$ cat src/rtl/nasti_lite_write_slave.sv
// NASTI-lite write-channel terminator.
// Joins independently arriving lite AW and W beats (one holding entry each), issues a single
// register write per AW/W pair, and returns one B response per pair.
//
// Ports:
//   clk, rstn               clock, synchronous active-low reset
//   lite_aw_*               write address channel (prot/qos/region accepted but unused)
//   lite_w_*                write data channel (user accepted but unused)
//   lite_b_*                write response channel; id/user echo the AW beat
//   reg_wr_valid/ready      register write handshake towards the peripheral bank
//   reg_wr_addr/data/strb   byte offset from ADDR_BASE, held W data and strobes
//   reg_wr_err              sampled with reg_wr_ready; 1 turns the response into SLVERR
module nasti_lite_write_slave #(
  parameter int unsigned ID_WIDTH        = 1,
  parameter int unsigned ADDR_WIDTH      = 8,
  parameter int unsigned LITE_DATA_WIDTH = 32,
  parameter int unsigned USER_WIDTH      = 1,
  parameter int unsigned ADDR_BASE       = 0,
  parameter int unsigned ADDR_SIZE       = 256
) (
  input  logic                         clk,
  input  logic                         rstn,
  input  logic [ID_WIDTH-1:0]          lite_aw_id,
  input  logic [ADDR_WIDTH-1:0]        lite_aw_addr,
  input  logic [2:0]                   lite_aw_prot,
  input  logic [3:0]                   lite_aw_qos,
  input  logic [3:0]                   lite_aw_region,
  input  logic [USER_WIDTH-1:0]        lite_aw_user,
  input  logic                         lite_aw_valid,
  output logic                         lite_aw_ready,
  input  logic [LITE_DATA_WIDTH-1:0]   lite_w_data,
  input  logic [LITE_DATA_WIDTH/8-1:0] lite_w_strb,
  input  logic [USER_WIDTH-1:0]        lite_w_user,
  input  logic                         lite_w_valid,
  output logic                         lite_w_ready,
  output logic [ID_WIDTH-1:0]          lite_b_id,
  output logic [1:0]                   lite_b_resp,
  output logic [USER_WIDTH-1:0]        lite_b_user,
  output logic                         lite_b_valid,
  input  logic                         lite_b_ready,
  output logic                         reg_wr_valid,
  input  logic                         reg_wr_ready,
  output logic [ADDR_WIDTH-1:0]        reg_wr_addr,
  output logic [LITE_DATA_WIDTH-1:0]   reg_wr_data,
  output logic [LITE_DATA_WIDTH/8-1:0] reg_wr_strb,
  input  logic                         reg_wr_err
);

  localparam int unsigned STRB_WIDTH  = LITE_DATA_WIDTH / 8;
  localparam int unsigned LITE_W_BITS = $clog2(STRB_WIDTH);
  localparam int unsigned EXT_WIDTH   = ADDR_WIDTH + 1;

  // Range bounds carry one extra bit so base+size never wraps into the window.
  localparam logic [ADDR_WIDTH:0]   BASE_EXT  = EXT_WIDTH'(ADDR_BASE);
  localparam logic [ADDR_WIDTH:0]   LIMIT_EXT = EXT_WIDTH'(ADDR_BASE + ADDR_SIZE);
  localparam logic [ADDR_WIDTH-1:0] BASE_ADDR = ADDR_WIDTH'(ADDR_BASE);

  localparam logic [1:0] RESP_OKAY   = 2'b00;
  localparam logic [1:0] RESP_SLVERR = 2'b10;
  localparam logic [1:0] RESP_DECERR = 2'b11;

  if (LITE_DATA_WIDTH != 32 && LITE_DATA_WIDTH != 64) begin : g_bad_data_width
    $fatal(1, "LITE_DATA_WIDTH must be 32 or 64");
  end
  if (ADDR_SIZE == 0) begin : g_bad_addr_size
    $fatal(1, "ADDR_SIZE must be greater than zero");
  end
  if (USER_WIDTH == 0) begin : g_bad_user_width
    $fatal(1, "USER_WIDTH must be greater than zero");
  end

  typedef enum logic [1:0] {StIdle, StWrite, StResp} state_e;

  state_e                 state_q, state_d;
  logic                   aw_held_q, w_held_q;
  logic [ID_WIDTH-1:0]    aw_id_q;
  logic [ADDR_WIDTH-1:0]  aw_addr_q;
  logic [USER_WIDTH-1:0]  aw_user_q;
  logic [LITE_DATA_WIDTH-1:0] w_data_q;
  logic [STRB_WIDTH-1:0]  w_strb_q;
  // B payload gets its own copy so the AW hold can take the next beat while B is pending.
  logic [ID_WIDTH-1:0]    b_id_q;
  logic [USER_WIDTH-1:0]  b_user_q;
  logic [1:0]             resp_q, resp_d;

  logic aw_fire, w_fire, b_load;
  logic [ADDR_WIDTH:0] addr_ext;
  logic in_range, misaligned;
  logic [1:0] decode_resp;

  assign lite_aw_ready = ~aw_held_q;
  assign lite_w_ready  = ~w_held_q;
  assign aw_fire       = lite_aw_valid & ~aw_held_q;
  assign w_fire        = lite_w_valid & ~w_held_q;

  assign addr_ext    = {1'b0, aw_addr_q};
  assign in_range    = (addr_ext >= BASE_EXT) && (addr_ext < LIMIT_EXT);
  assign misaligned  = |aw_addr_q[LITE_W_BITS-1:0];
  // Out-of-window wins over misalignment.
  assign decode_resp = !in_range ? RESP_DECERR : (misaligned ? RESP_SLVERR : RESP_OKAY);

  always_comb begin
    state_d      = state_q;
    resp_d       = resp_q;
    b_load       = 1'b0;
    reg_wr_valid = 1'b0;
    lite_b_valid = 1'b0;
    unique case (state_q)
      StIdle: begin
        if (aw_held_q && w_held_q) begin
          if (decode_resp == RESP_OKAY) begin
            state_d = StWrite;
          end else begin
            state_d = StResp;
            resp_d  = decode_resp;
            b_load  = 1'b1;
          end
        end
      end
      StWrite: begin
        reg_wr_valid = 1'b1;
        if (reg_wr_ready) begin
          state_d = StResp;
          resp_d  = reg_wr_err ? RESP_SLVERR : RESP_OKAY;
          b_load  = 1'b1;
        end
      end
      StResp: begin
        lite_b_valid = 1'b1;
        if (lite_b_ready) begin
          state_d = StIdle;
        end
      end
      default: state_d = StIdle;
    endcase
  end

  always_ff @(posedge clk) begin
    if (!rstn) begin
      state_q   <= StIdle;
      aw_held_q <= 1'b0;
      w_held_q  <= 1'b0;
      resp_q    <= RESP_OKAY;
      aw_id_q   <= '0;
      aw_addr_q <= '0;
      aw_user_q <= '0;
      w_data_q  <= '0;
      w_strb_q  <= '0;
      b_id_q    <= '0;
      b_user_q  <= '0;
    end else begin
      state_q <= state_d;
      resp_q  <= resp_d;
      // b_load only fires with both holds set, so it never collides with a new accept.
      if (b_load) begin
        aw_held_q <= 1'b0;
        w_held_q  <= 1'b0;
        b_id_q    <= aw_id_q;
        b_user_q  <= aw_user_q;
      end else begin
        if (aw_fire) aw_held_q <= 1'b1;
        if (w_fire)  w_held_q  <= 1'b1;
      end
      if (aw_fire) begin
        aw_id_q   <= lite_aw_id;
        aw_addr_q <= lite_aw_addr;
        aw_user_q <= lite_aw_user;
      end
      if (w_fire) begin
        w_data_q <= lite_w_data;
        w_strb_q <= lite_w_strb;
      end
    end
  end

  assign lite_b_id   = b_id_q;
  assign lite_b_user = b_user_q;
  assign lite_b_resp = resp_q;
  assign reg_wr_addr = aw_addr_q - BASE_ADDR;
  assign reg_wr_data = w_data_q;
  assign reg_wr_strb = w_strb_q;

  logic unused_inputs;
  assign unused_inputs = ^{lite_aw_prot, lite_aw_qos, lite_aw_region, lite_w_user};

endmodule

$ cat config.mk
export PLATFORM = ihp-sg13g2
export DESIGN_NAME = nasti_lite_write_slave
export DESIGN_NICKNAME = d
export VERILOG_FILES = /design/src/rtl/nasti_lite_write_slave.sv
export SDC_FILE = /design/constraint.sdc
export NUM_CORES = 1
export LEC_CHECK = 0
export BUFFER_PORTS_ARGS = -buffer_cell sg13g2_buf_2
export CAP_MARGIN = 10
export CORE_ASPECT_RATIO = 0.7
export CORE_MARGIN = 25
export CORE_UTILIZATION = 48
export DETAILED_ROUTE_END_ITERATION = 10
export PLACE_DENSITY = 0.81
export SYNTH_ARGS = -nofsm -noshare
export SYNTH_HDL_FRONTEND = slang
export SYNTH_SLANG_ARGS = --single-unit
$ cat constraint.sdc
create_clock -name clk -period 1.2 [get_ports clk]
set_clock_uncertainty 0.05 [all_clocks]
set_input_delay 0.18 -clock clk [delete_from_list [all_inputs] [get_ports clk]]
set_output_delay 0.18 -clock clk [all_outputs]
set_load 0.03 [all_outputs]
==> impl_metrics.csv, run 1 <==
group,metric,value,unit
run_status,status,"complete, no violations",
setup_path,crit_top_cell,"buf_1",
placement,placed_area,5590,µm²
global_routing,antenna_found_initial,0,
finish,area_growth,35.0,%
yosys,syn_inst,240,
route,drt_first_pass_iters,5,
clock_tree,cts_hold_buf,0,
floorplanning,start_util,0.503,
hold_path,hold_class,"input port to flop",
timing,tightest_slew,0.302,ns
clock_tree,clockBufferDepth,2,
floorplanning,die_width,162,µm
floorplanning,core_region_area,8460,µm²
setup_path,critical_path.max_fanout,8,
setup_path,crit_slowest_cell,"dfrbpq_1",
timing,rsz0062_at_grt,"false",
timing,hold_viol,0,
clock_tree,postCtsSetupRepairBufs,0,
setup_path,worstSetupPathType,"flop to flop",
timing,slew_violations,0,
finish,drive_above_1_share,0.298,
yosys,ys_ff_latch,53,
finish,n_antenna_cell,0,
clock_tree,clock_sinks,53,
global_routing,grt_pass1_vias,2069,
clock_tree,post_cts_resized,0,
route,drc,0,
timing,timing.final.crit_share,0.875,
yosys,synth_warnings,1,
setup_path,start_kind,"flop",
finish,design_area,5740,µm²
clock_tree,cts_max_level,3,
placement,place.gp.congestion,0.559,
setup_path,critPathMaxStageDelay,0.21,ns
route,wl,9.64,mm
placement,hpwl,8.23,mm
floorplanning,placementRows,20,
yosys,synth_commonest_cells,"dfrbpq_1 (53), nand2b_1 (50), a21oi_1 (49)",
clock_tree,cts_buffers,9,
route,drtIter0Drc,82,
timing,fin_tns_setup,0,ns
floorplanning,tap_cells,0,
yosys,ys_seq_area_frac,0.611,
finish,fin_nets,477,
yosys,syn_area_per_cell,17.7,µm²
pwr,powerDensity,629,nW/µm²
clock_tree,clkTransAtPathRegs,0.05,ns
setup_path,critPathArrivalTime,1.11,ns
yosys,syn_area,4250,µm²
global_routing,grt_first_pass_wirelength,14.2,mm
timing,slew_headroom,0.879,
floorplanning,die-area,20900,µm²
global_routing,track_usage,0.0631,
finish,nFillCells,441,
pwr,ir_drop,0.0107,V
timing,drv_fanout,0,
setup_path,path_delay_family,"buffers and inverters",
yosys,synth_top_area_share,0.611,
placement,numPortBuffers,103,
flow_run,maxCapViolCount,0,
setup_path,end_kind,"flop",
clock_tree,clk_latency,0.23,ns
clock_tree,cts-root-buf,"buf_4",
global_routing,grt.overflow.total,0,
route,avgViaCountPerCell,4.71,
yosys,synth_most_common_cell,"dfrbpq_1",
yosys,synth_cell_type_count,20,
route,ant_nets,0,
pwr,p_leak,0.196,µW
floorplanning,pin_count,117,
global_routing,grt_max_degree,9,
floorplanning,die_y,129,µm
route,num_vias,1944,
timing,max_freq,952,MHz
yosys,ys_top_cells_by_area,"dfrbpq_1 (61%), nand2b_1 (11%), a21oi_1 (10%), nand2_1 (8.0%), buf_2 (1.9%)",
route,wl_per_cell,23.3,µm
timing,setup_viol,0,
yosys,ys.flop_type,"dfrbpq_1",
timing,fin_crit,1.05,ns
setup_path,cp_data_required_time,1.26,ns
setup_path,cp_num_buf_inv,2,
setup_path,cp_cell_sequence,"nor2b_1 -> buf_1 -> buf_1 -> nand2b_1 -> a21oi_1",
yosys,synth_top_cell_by_area,"dfrbpq_1",
clock_tree,cts_tree,"built",
==> power breakdown <==
group / internal [µW] / switching, µW / total, µW
Combinational: 189 / 245 / 434
Sequential: 2500 / 32.9 / 2530
Clock: 284 / 362 / 646
Total: 2970 / 640 / 3610
==> flip-flops by register name, summed over array words and instances (netlist names), 2 cells and up <==
register     cells
aw_addr_q        8
reg_wr_data     32
reg_wr_strb      4
state_q          2
==> path summary, 6_finish.rpt <==
check                              start                      endpoint  cells past startpoint  slack, ns
max                w_held_q$_SDFFE_PP0P_   reg_wr_data[5]$_SDFFE_PN0P_                      5       0.15
min                      lite_w_data[20]  reg_wr_data[20]$_SDFFE_PN0P_                      3       0.06
max reg2reg        w_held_q$_SDFFE_PP0P_   reg_wr_data[5]$_SDFFE_PN0P_                      5       0.15
min reg2reg  reg_wr_data[4]$_SDFFE_PN0P_   reg_wr_data[4]$_SDFFE_PN0P_                      2       0.25
==> cell type report <==
class	count	area, µm²	area share
Inverter	3	27.2	0.00474
Clock inverter	3	16.3	0.00284
Multi-Input combinational cell	165	1470	0.255
Clock buffer	9	131	0.0228
Sequential cell	53	2600	0.452
Tie cell	54	392	0.0683
Timing Repair Buffer	126	1110	0.194
==> cells by family (layout without fill, tap and decap cells) <==
kind of cell | after synthesis | in the layout | synth area share
muxes | 3 | 3 | 0.0128
DFF | 53 | 53 | 0.611
and+or+nand+nor | 112 | 112 | 0.225
other | 2 | 54 | 0.00341
AOI/OAI and AO/OA | 50 | 50 | 0.107
buffers and inverters | 20 | 141 | 0.0410
==> metal layers <==
| metal | vias to the layer above | routed length, µm | GRT usage |
|---|---|---|---|
| Metal5 | - | 0 | 0 |
| Metal4 | 0 | 32 | 0 |
| Metal3 | 14 | 4590 | 0.110 |
| Metal2 | 824 | 5020 | 0.147 |
| Metal1 | 1106 | - | - |
==> worst min-delay path: stages <==
cell and delay, ns:
buf_2 0.06, nand2_1 0.03, a21oi_1 0.05
==> metrics by stage <==
step / power, µW / cells / setup slack, ns / utilization / hold WS (ns)
3_5_place_dp: 3000 / 401 / 0.0924 / 0.662 / 0.243
3_3_place_gp: 2980 / 401 / 0.127 / 0.662 / 0.239
2_1_floorplan: 2820 / 292 / 0.298 / - / 0.220
6_report: 3610 / 413 / 0.150 / 0.679 / 0.0584
5_1_grt: 3740 / 413 / 0.0381 / 0.679 / 0.0319
4_1_cts: 3640 / 413 / 0.143 / 0.679 / 0.0479
==> layout by cell type, fill, tap and decap left out, types with 3 or more instances in the layout <==
cell,count
buf_4,9
a21oi_1,49
nand2_1,47
buf_1,17
inv_1,4
mux2_1,3
dfrbpq_1,53
nor2b_1,3
and2_1,5
nand2b_1,50
tiehi,53
buf_2,109
(Power assumes the default switching activity.)
==> run 2: changes to the inputs <==
- RECOVER_POWER: unset -> 25
==> run 2 against run 1 <==
Net effect:
- die area did not move
- flip-flop and latch count is the same
- final cell count unchanged
- critical path type unchanged
- largest power group unchanged
==> impl_metrics.csv, run 2 (synthesis gave the netlist of run 1 again) <==
group,metric,value,unit
finish,multi_input_area,1470,µm²
setup_path,r2r_setup_slack,0.15,ns
clock_tree,cts_buffers,9,
setup_path,worstSetupPathType,"flop to flop",
timing,slew_headroom,0.879,
placement,numPortBuffers,103,
finish,area_growth,33.9,%
finish,n_antenna_cell,0,
pwr,p_leak,0.195,µW
floorplanning,core_region_area,8460,µm²
clock_tree,cts_max_level,3,
setup_path,crit_top_cell,"buf_1",
timing,max_freq,950,MHz
clock_tree,clock_sinks,53,
clock_tree,postCtsSetupRepairBufs,0,
finish,layout_commonest_cell,"buf_2",
global_routing,grt_first_pass_wirelength,14.2,mm
clock_tree,cts-root-buf,"buf_4",
placement,place.gp.congestion,0.559,
timing,setup_viol,0,
floorplanning,placementRows,20,
route,drtIter0Drc,81,
hold_path,hold_class,"input port to flop",
route,avgViaCountPerCell,4.71,
timing,hold_viol,0,
placement,pre_cts_ws,0.0924,ns
setup_path,crit_slowest_cell,"dfrbpq_1",
finish,regArea,2600,µm²
floorplanning,pin_count,117,
clock_tree,clkTransAtPathRegs,0.05,ns
timing,fin_crit,1.05,ns
setup_path,end_kind,"flop",
timing,worst_slack,0.148,ns
setup_path,start_kind,"flop",
clock_tree,clockBufferDepth,2,
floorplanning,tap_cells,0,
flow_run,maxCapViolCount,0,
clock_tree,post_cts_resized,0,
setup_path,critPathArrivalTime,1.12,ns
placement,hpwl,8.23,mm
global_routing,grt_pass1_vias,2069,
route,wl_metal4,38,µm
clock_tree,cts_tree,"built",
global_routing,antenna_found_initial,0,
run_status,status,"complete, no violations",
setup_path,path_delay_family,"buffers and inverters",
timing,drv_fanout,0,
setup_path,critPathMaxStageDelay,0.21,ns
pwr,ir_drop,0.0102,V
finish,nFillCells,453,
timing,rsz0062_at_grt,"false",
route,ant_nets,0,
timing,fin_tns_setup,0,ns
setup_path,cp_cell_sequence,"nor2b_1 -> buf_1 -> buf_1 -> nand2b_1 -> a21oi_1",
route,num_vias,1946,
route,drc,0,
finish,fin_nets,477,
pwr,powerDensity,632,nW/µm²
route,wl_metal3,4.59,mm
timing,tightest_slew,0.302,ns
setup_path,cp_num_buf_inv,2,
clock_tree,cts_hold_buf,0,
global_routing,track_usage,0.0631,
timing,whs,0.0576,ns
finish,layout_common_cells,"buf_2 (83), dfrbpq_1 (53), tiehi (53)",
route,wl,9.62,mm
route,wl_metal2,4.99,mm
route,wl_per_cell,23.3,µm
timing,slew_violations,0,
floorplanning,die_width,162,µm
pwr,p_total,3600,µW
setup_path,cp_data_required_time,1.26,ns
floorplanning,die-area,20900,µm²
finish,drive_above_1_share,0.235,
finish,largest_reg_flops,32,
floorplanning,die_y,129,µm
global_routing,grt.overflow.total,0,
timing,timing.final.crit_share,0.877,
clock_tree,clk_latency,0.23,ns
setup_path,critical_path.max_fanout,8,
route,drt_first_pass_iters,5,
floorplanning,start_util,0.503,
global_routing,grt_max_degree,9,
==> run 2: per-layer routing <==
metal / up-vias / track usage / share of wire
Metal3: 18 / 0.110 / 0.48
Metal5: - / 0 / 0
Metal2: 823 / 0.147 / 0.52
Metal4: 0 / 0 / 0.0040
Metal1: 1105 / - / -
==> run 2: path summary, 6_finish.rpt <==
kind / from / end / depth (start not counted)
worst max-delay path: w_held_q$_SDFFE_PP0P_ / reg_wr_data[5]$_SDFFE_PN0P_ / 5
worst min register to register: reg_wr_data[4]$_SDFFE_PN0P_ / reg_wr_data[4]$_SDFFE_PN0P_ / 2
worst min-delay path: lite_w_data[20] / reg_wr_data[20]$_SDFFE_PN0P_ / 3
worst max register to register: w_held_q$_SDFFE_PP0P_ / reg_wr_data[5]$_SDFFE_PN0P_ / 5
==> run 2: tightest hold or removal path: cells and delay by family <==
kind / cells / cell delay [ns]
buffers and inverters: 1 / 0.06
AO/OA/AOI/OAI: 1 / 0.05
AND/OR/NAND/NOR: 1 / 0.03
==> run 2: stage by stage <==
stage / cells / util / cell area (µm²)
after floorplan: 292 / - / 4630
after global placement: 401 / 0.662 / 5590
after detailed placement: 401 / 0.662 / 5590
after CTS: 413 / 0.679 / 5740
after global routing: 413 / 0.673 / 5690
final: 413 / 0.673 / 5690
==> run 2: layout make-up <==
type                    instances  share of cell area
tie cells                      54              0.0688
flip-flops and latches         53               0.456
clock inverters                 3             0.00287
clock buffers                   9              0.0229
inverters                       3             0.00478
repair buffers                126               0.187
multi-input cells             165               0.257
==> run 2: where the power goes <==
group | switching (µW) | internal [µW] | total [µW]
Sequential | 32.2 | 2500 | 2530
Clock | 363 | 284 | 647
Combinational | 245 | 180 | 424
==> run 3: changes to the inputs <==
- clock period: 1.2 -> 1 ns (I/O delays scaled with it)
==> run 3 against run 2 <==
Net effect:
- sequential share of layout area fell by 1.8 points
- register-to-register slack got worse by 0.13 ns
- first-iteration DRC count fell by 14%
- highest routed layer unchanged
- global-route usage fell by 0.11 points
- utilization rose by 2.8 points
- via count rose by 4.5%
- sequential power rose by 20%
- largest cell class unchanged
- worst hold slack got worse by 0.029 ns
- count of clock-buffer cells in the layout did not move
- die area did not move
- critical endpoint is now state_q[1]$_SDFFE_PN0P_
==> impl_metrics.csv, run 3 (synthesis gave the netlist of run 1 again) <==
group,metric,value,unit
global_routing,track_usage,0.0620,
route,num_vias,2034,
floorplanning,placementRows,20,
finish,area_growth,39.4,%
pwr,power_frac_clock,0.179,
route,wl_per_cell,22.7,µm
pwr,powerDensity,736,nW/µm²
timing,max_freq,1010,MHz
finish,final_cell_count_no_fill,430,
pwr,power_frac_seq,0.694,
clock_tree,clkTransAtPathRegs,0.05,ns
clock_tree,clock_sinks,53,
clock_tree,cts_max_level,3,
setup_path,critical_path.max_fanout,5,
timing,whs,0.0289,ns
finish,layout_commonest_cell,"buf_2",
hold_path,hold_class,"input port to flop",
route,ant_nets,0,
floorplanning,pin_count,117,
setup_path,end_kind,"flop",
route,drt_first_pass_iters,6,
setup_path,cp_data_required_time,1.06,ns
finish,fin_nets,494,
global_routing,grt.overflow.total,0,
route,drc,0,
placement,placed_cells,412,
floorplanning,die_y,129,µm
setup_path,worstSetupPathType,"flop to flop",
finish,n_antenna_cell,0,
timing,rsz0062_at_grt,"true",
finish,largest_reg_flops,32,
finish,drive_above_1_share,0.267,
floorplanning,core_region_area,8460,µm²
timing,slew_violations,0,
clock_tree,cts_hold_buf,0,
placement,placed_area,5710,µm²
timing,timing.final.crit_share,0.986,
run_status,status,"complete, no violations",
finish,nFillCells,436,
global_routing,grt_max_degree,9,
pwr,p_total,4370,µW
timing,fin_crit,0.986,ns
timing,fin_tns_setup,0,ns
pwr,p_leak,0.186,µW
pwr,ir_drop,0.00834,V
pwr,combinationalPowerShare,0.127,
finish,layout_common_cells,"buf_2 (91), tiehi (53), dfrbpq_1 (52)",
clock_tree,clk_latency,0.23,ns
timing,slew_headroom,0.934,
global_routing,grt_pass1_vias,2135,
clock_tree,cts_buffers,9,
pwr,p_sw,778,µW
pwr,p_sw_frac,0.178,
timing,setup_viol,0,
route,wl,9.78,mm
setup_path,critPathArrivalTime,1.04,ns
floorplanning,start_util,0.503,
clock_tree,cts-root-buf,"buf_4",
floorplanning,die_width,162,µm
global_routing,antenna_found_initial,0,
flow_run,maxCapViolCount,0,
route,avgViaCountPerCell,4.73,
placement,numPortBuffers,103,
placement,hpwl,8.25,mm
timing,tightest_slew,0.166,ns
setup_path,start_kind,"flop",
clock_tree,clockBufferDepth,2,
timing,drv_fanout,0,
clock_tree,cts_tree,"built",
global_routing,grt_first_pass_wirelength,14.1,mm
floorplanning,die-area,20900,µm²
finish,design_area,5930,µm²
pwr,p_int,3590,µW
route,drtIter0Drc,70,
timing,hold_viol,0,
placement,place.gp.congestion,0.553,
floorplanning,tap_cells,0,
-- run 3: cell types whose count changed in the layout (fill, tap and decap cells not counted), moves of 2 or more --
cell	previous run	this run
buf_4	9	12
nor2b_1	3	1
nor2b_2	1	3
buf_1	43	45
buf_2	83	91
buf_8	0	4
-- run 3: area by class of cell --
cell class | instances | area [µm²] | area share
sequential | 53 | 2600 | 0.438
multi-input combinational | 165 | 1470 | 0.249
timing repair buffer | 143 | 1290 | 0.218
tie | 54 | 392 | 0.0661
clock buffer | 9 | 131 | 0.0220
inverter | 3 | 27.2 | 0.00459
clock inverter | 3 | 16.3 | 0.00275
-- run 3: path summary, 6_finish.rpt --
kind	from	end	slack (ns)	depth (start not counted)
worst max-delay path	w_held_q$_SDFFE_PP0P_	state_q[1]$_SDFFE_PN0P_	0.01	6
worst max register to register	w_held_q$_SDFFE_PP0P_	state_q[1]$_SDFFE_PN0P_	0.01	6
worst min-delay path	lite_aw_user	aw_user_q$_SDFFE_PN0P_	0.03	3
worst min register to register	reg_wr_data[15]$_SDFFE_PN0P_	reg_wr_data[15]$_SDFFE_PN0P_	0.25	2
-- run 3: worst max-delay path, stage by stage (launching register included) --
cell	delay (ns)
dfrbpq_1	0.21
inv_4	0.04
nor4_2	0.18
a22oi_1	0.14
buf_4	0.12
buf_1	0.07
a21oi_1	0.05
-- run 3: metrics by stage --
step,worst slack (ns),utilization
3_3_place_gp,-0.00249,0.676
2_1_floorplan,0.0977,-
5_1_grt,-0.0567,0.701
4_1_cts,0.00971,0.697
3_5_place_dp,-0.0349,0.676
6_report,0.0142,0.701
-- run 3: power by group through the flow --
stage                     Combinational [µW]  Sequential [µW]  Clock, µW
after floorplan                          226             3160          0
after CTS                                553             3030        803
after detailed placement                 547             3070          0
final                                    556             3030        780
after global placement                   532             3070          0
after global routing                     607             3030        880
-- run 3: layer usage --
metal,GRT usage,wire [µm],vias to the layer above
Metal1,-,-,1140
Metal5,0,0,-
Metal2,0.145,5200,880
Metal4,0,52,0
Metal3,0.107,4530,14
-- run 3: timing repair --
item / 4_1_cts / 5_1_grt
setup buffers: 2 / 4
cloned: 0 / 0
endpoints found under the setup margin: 25 / 29
resized for setup: 5 / 6
pin swaps: 0 / 1
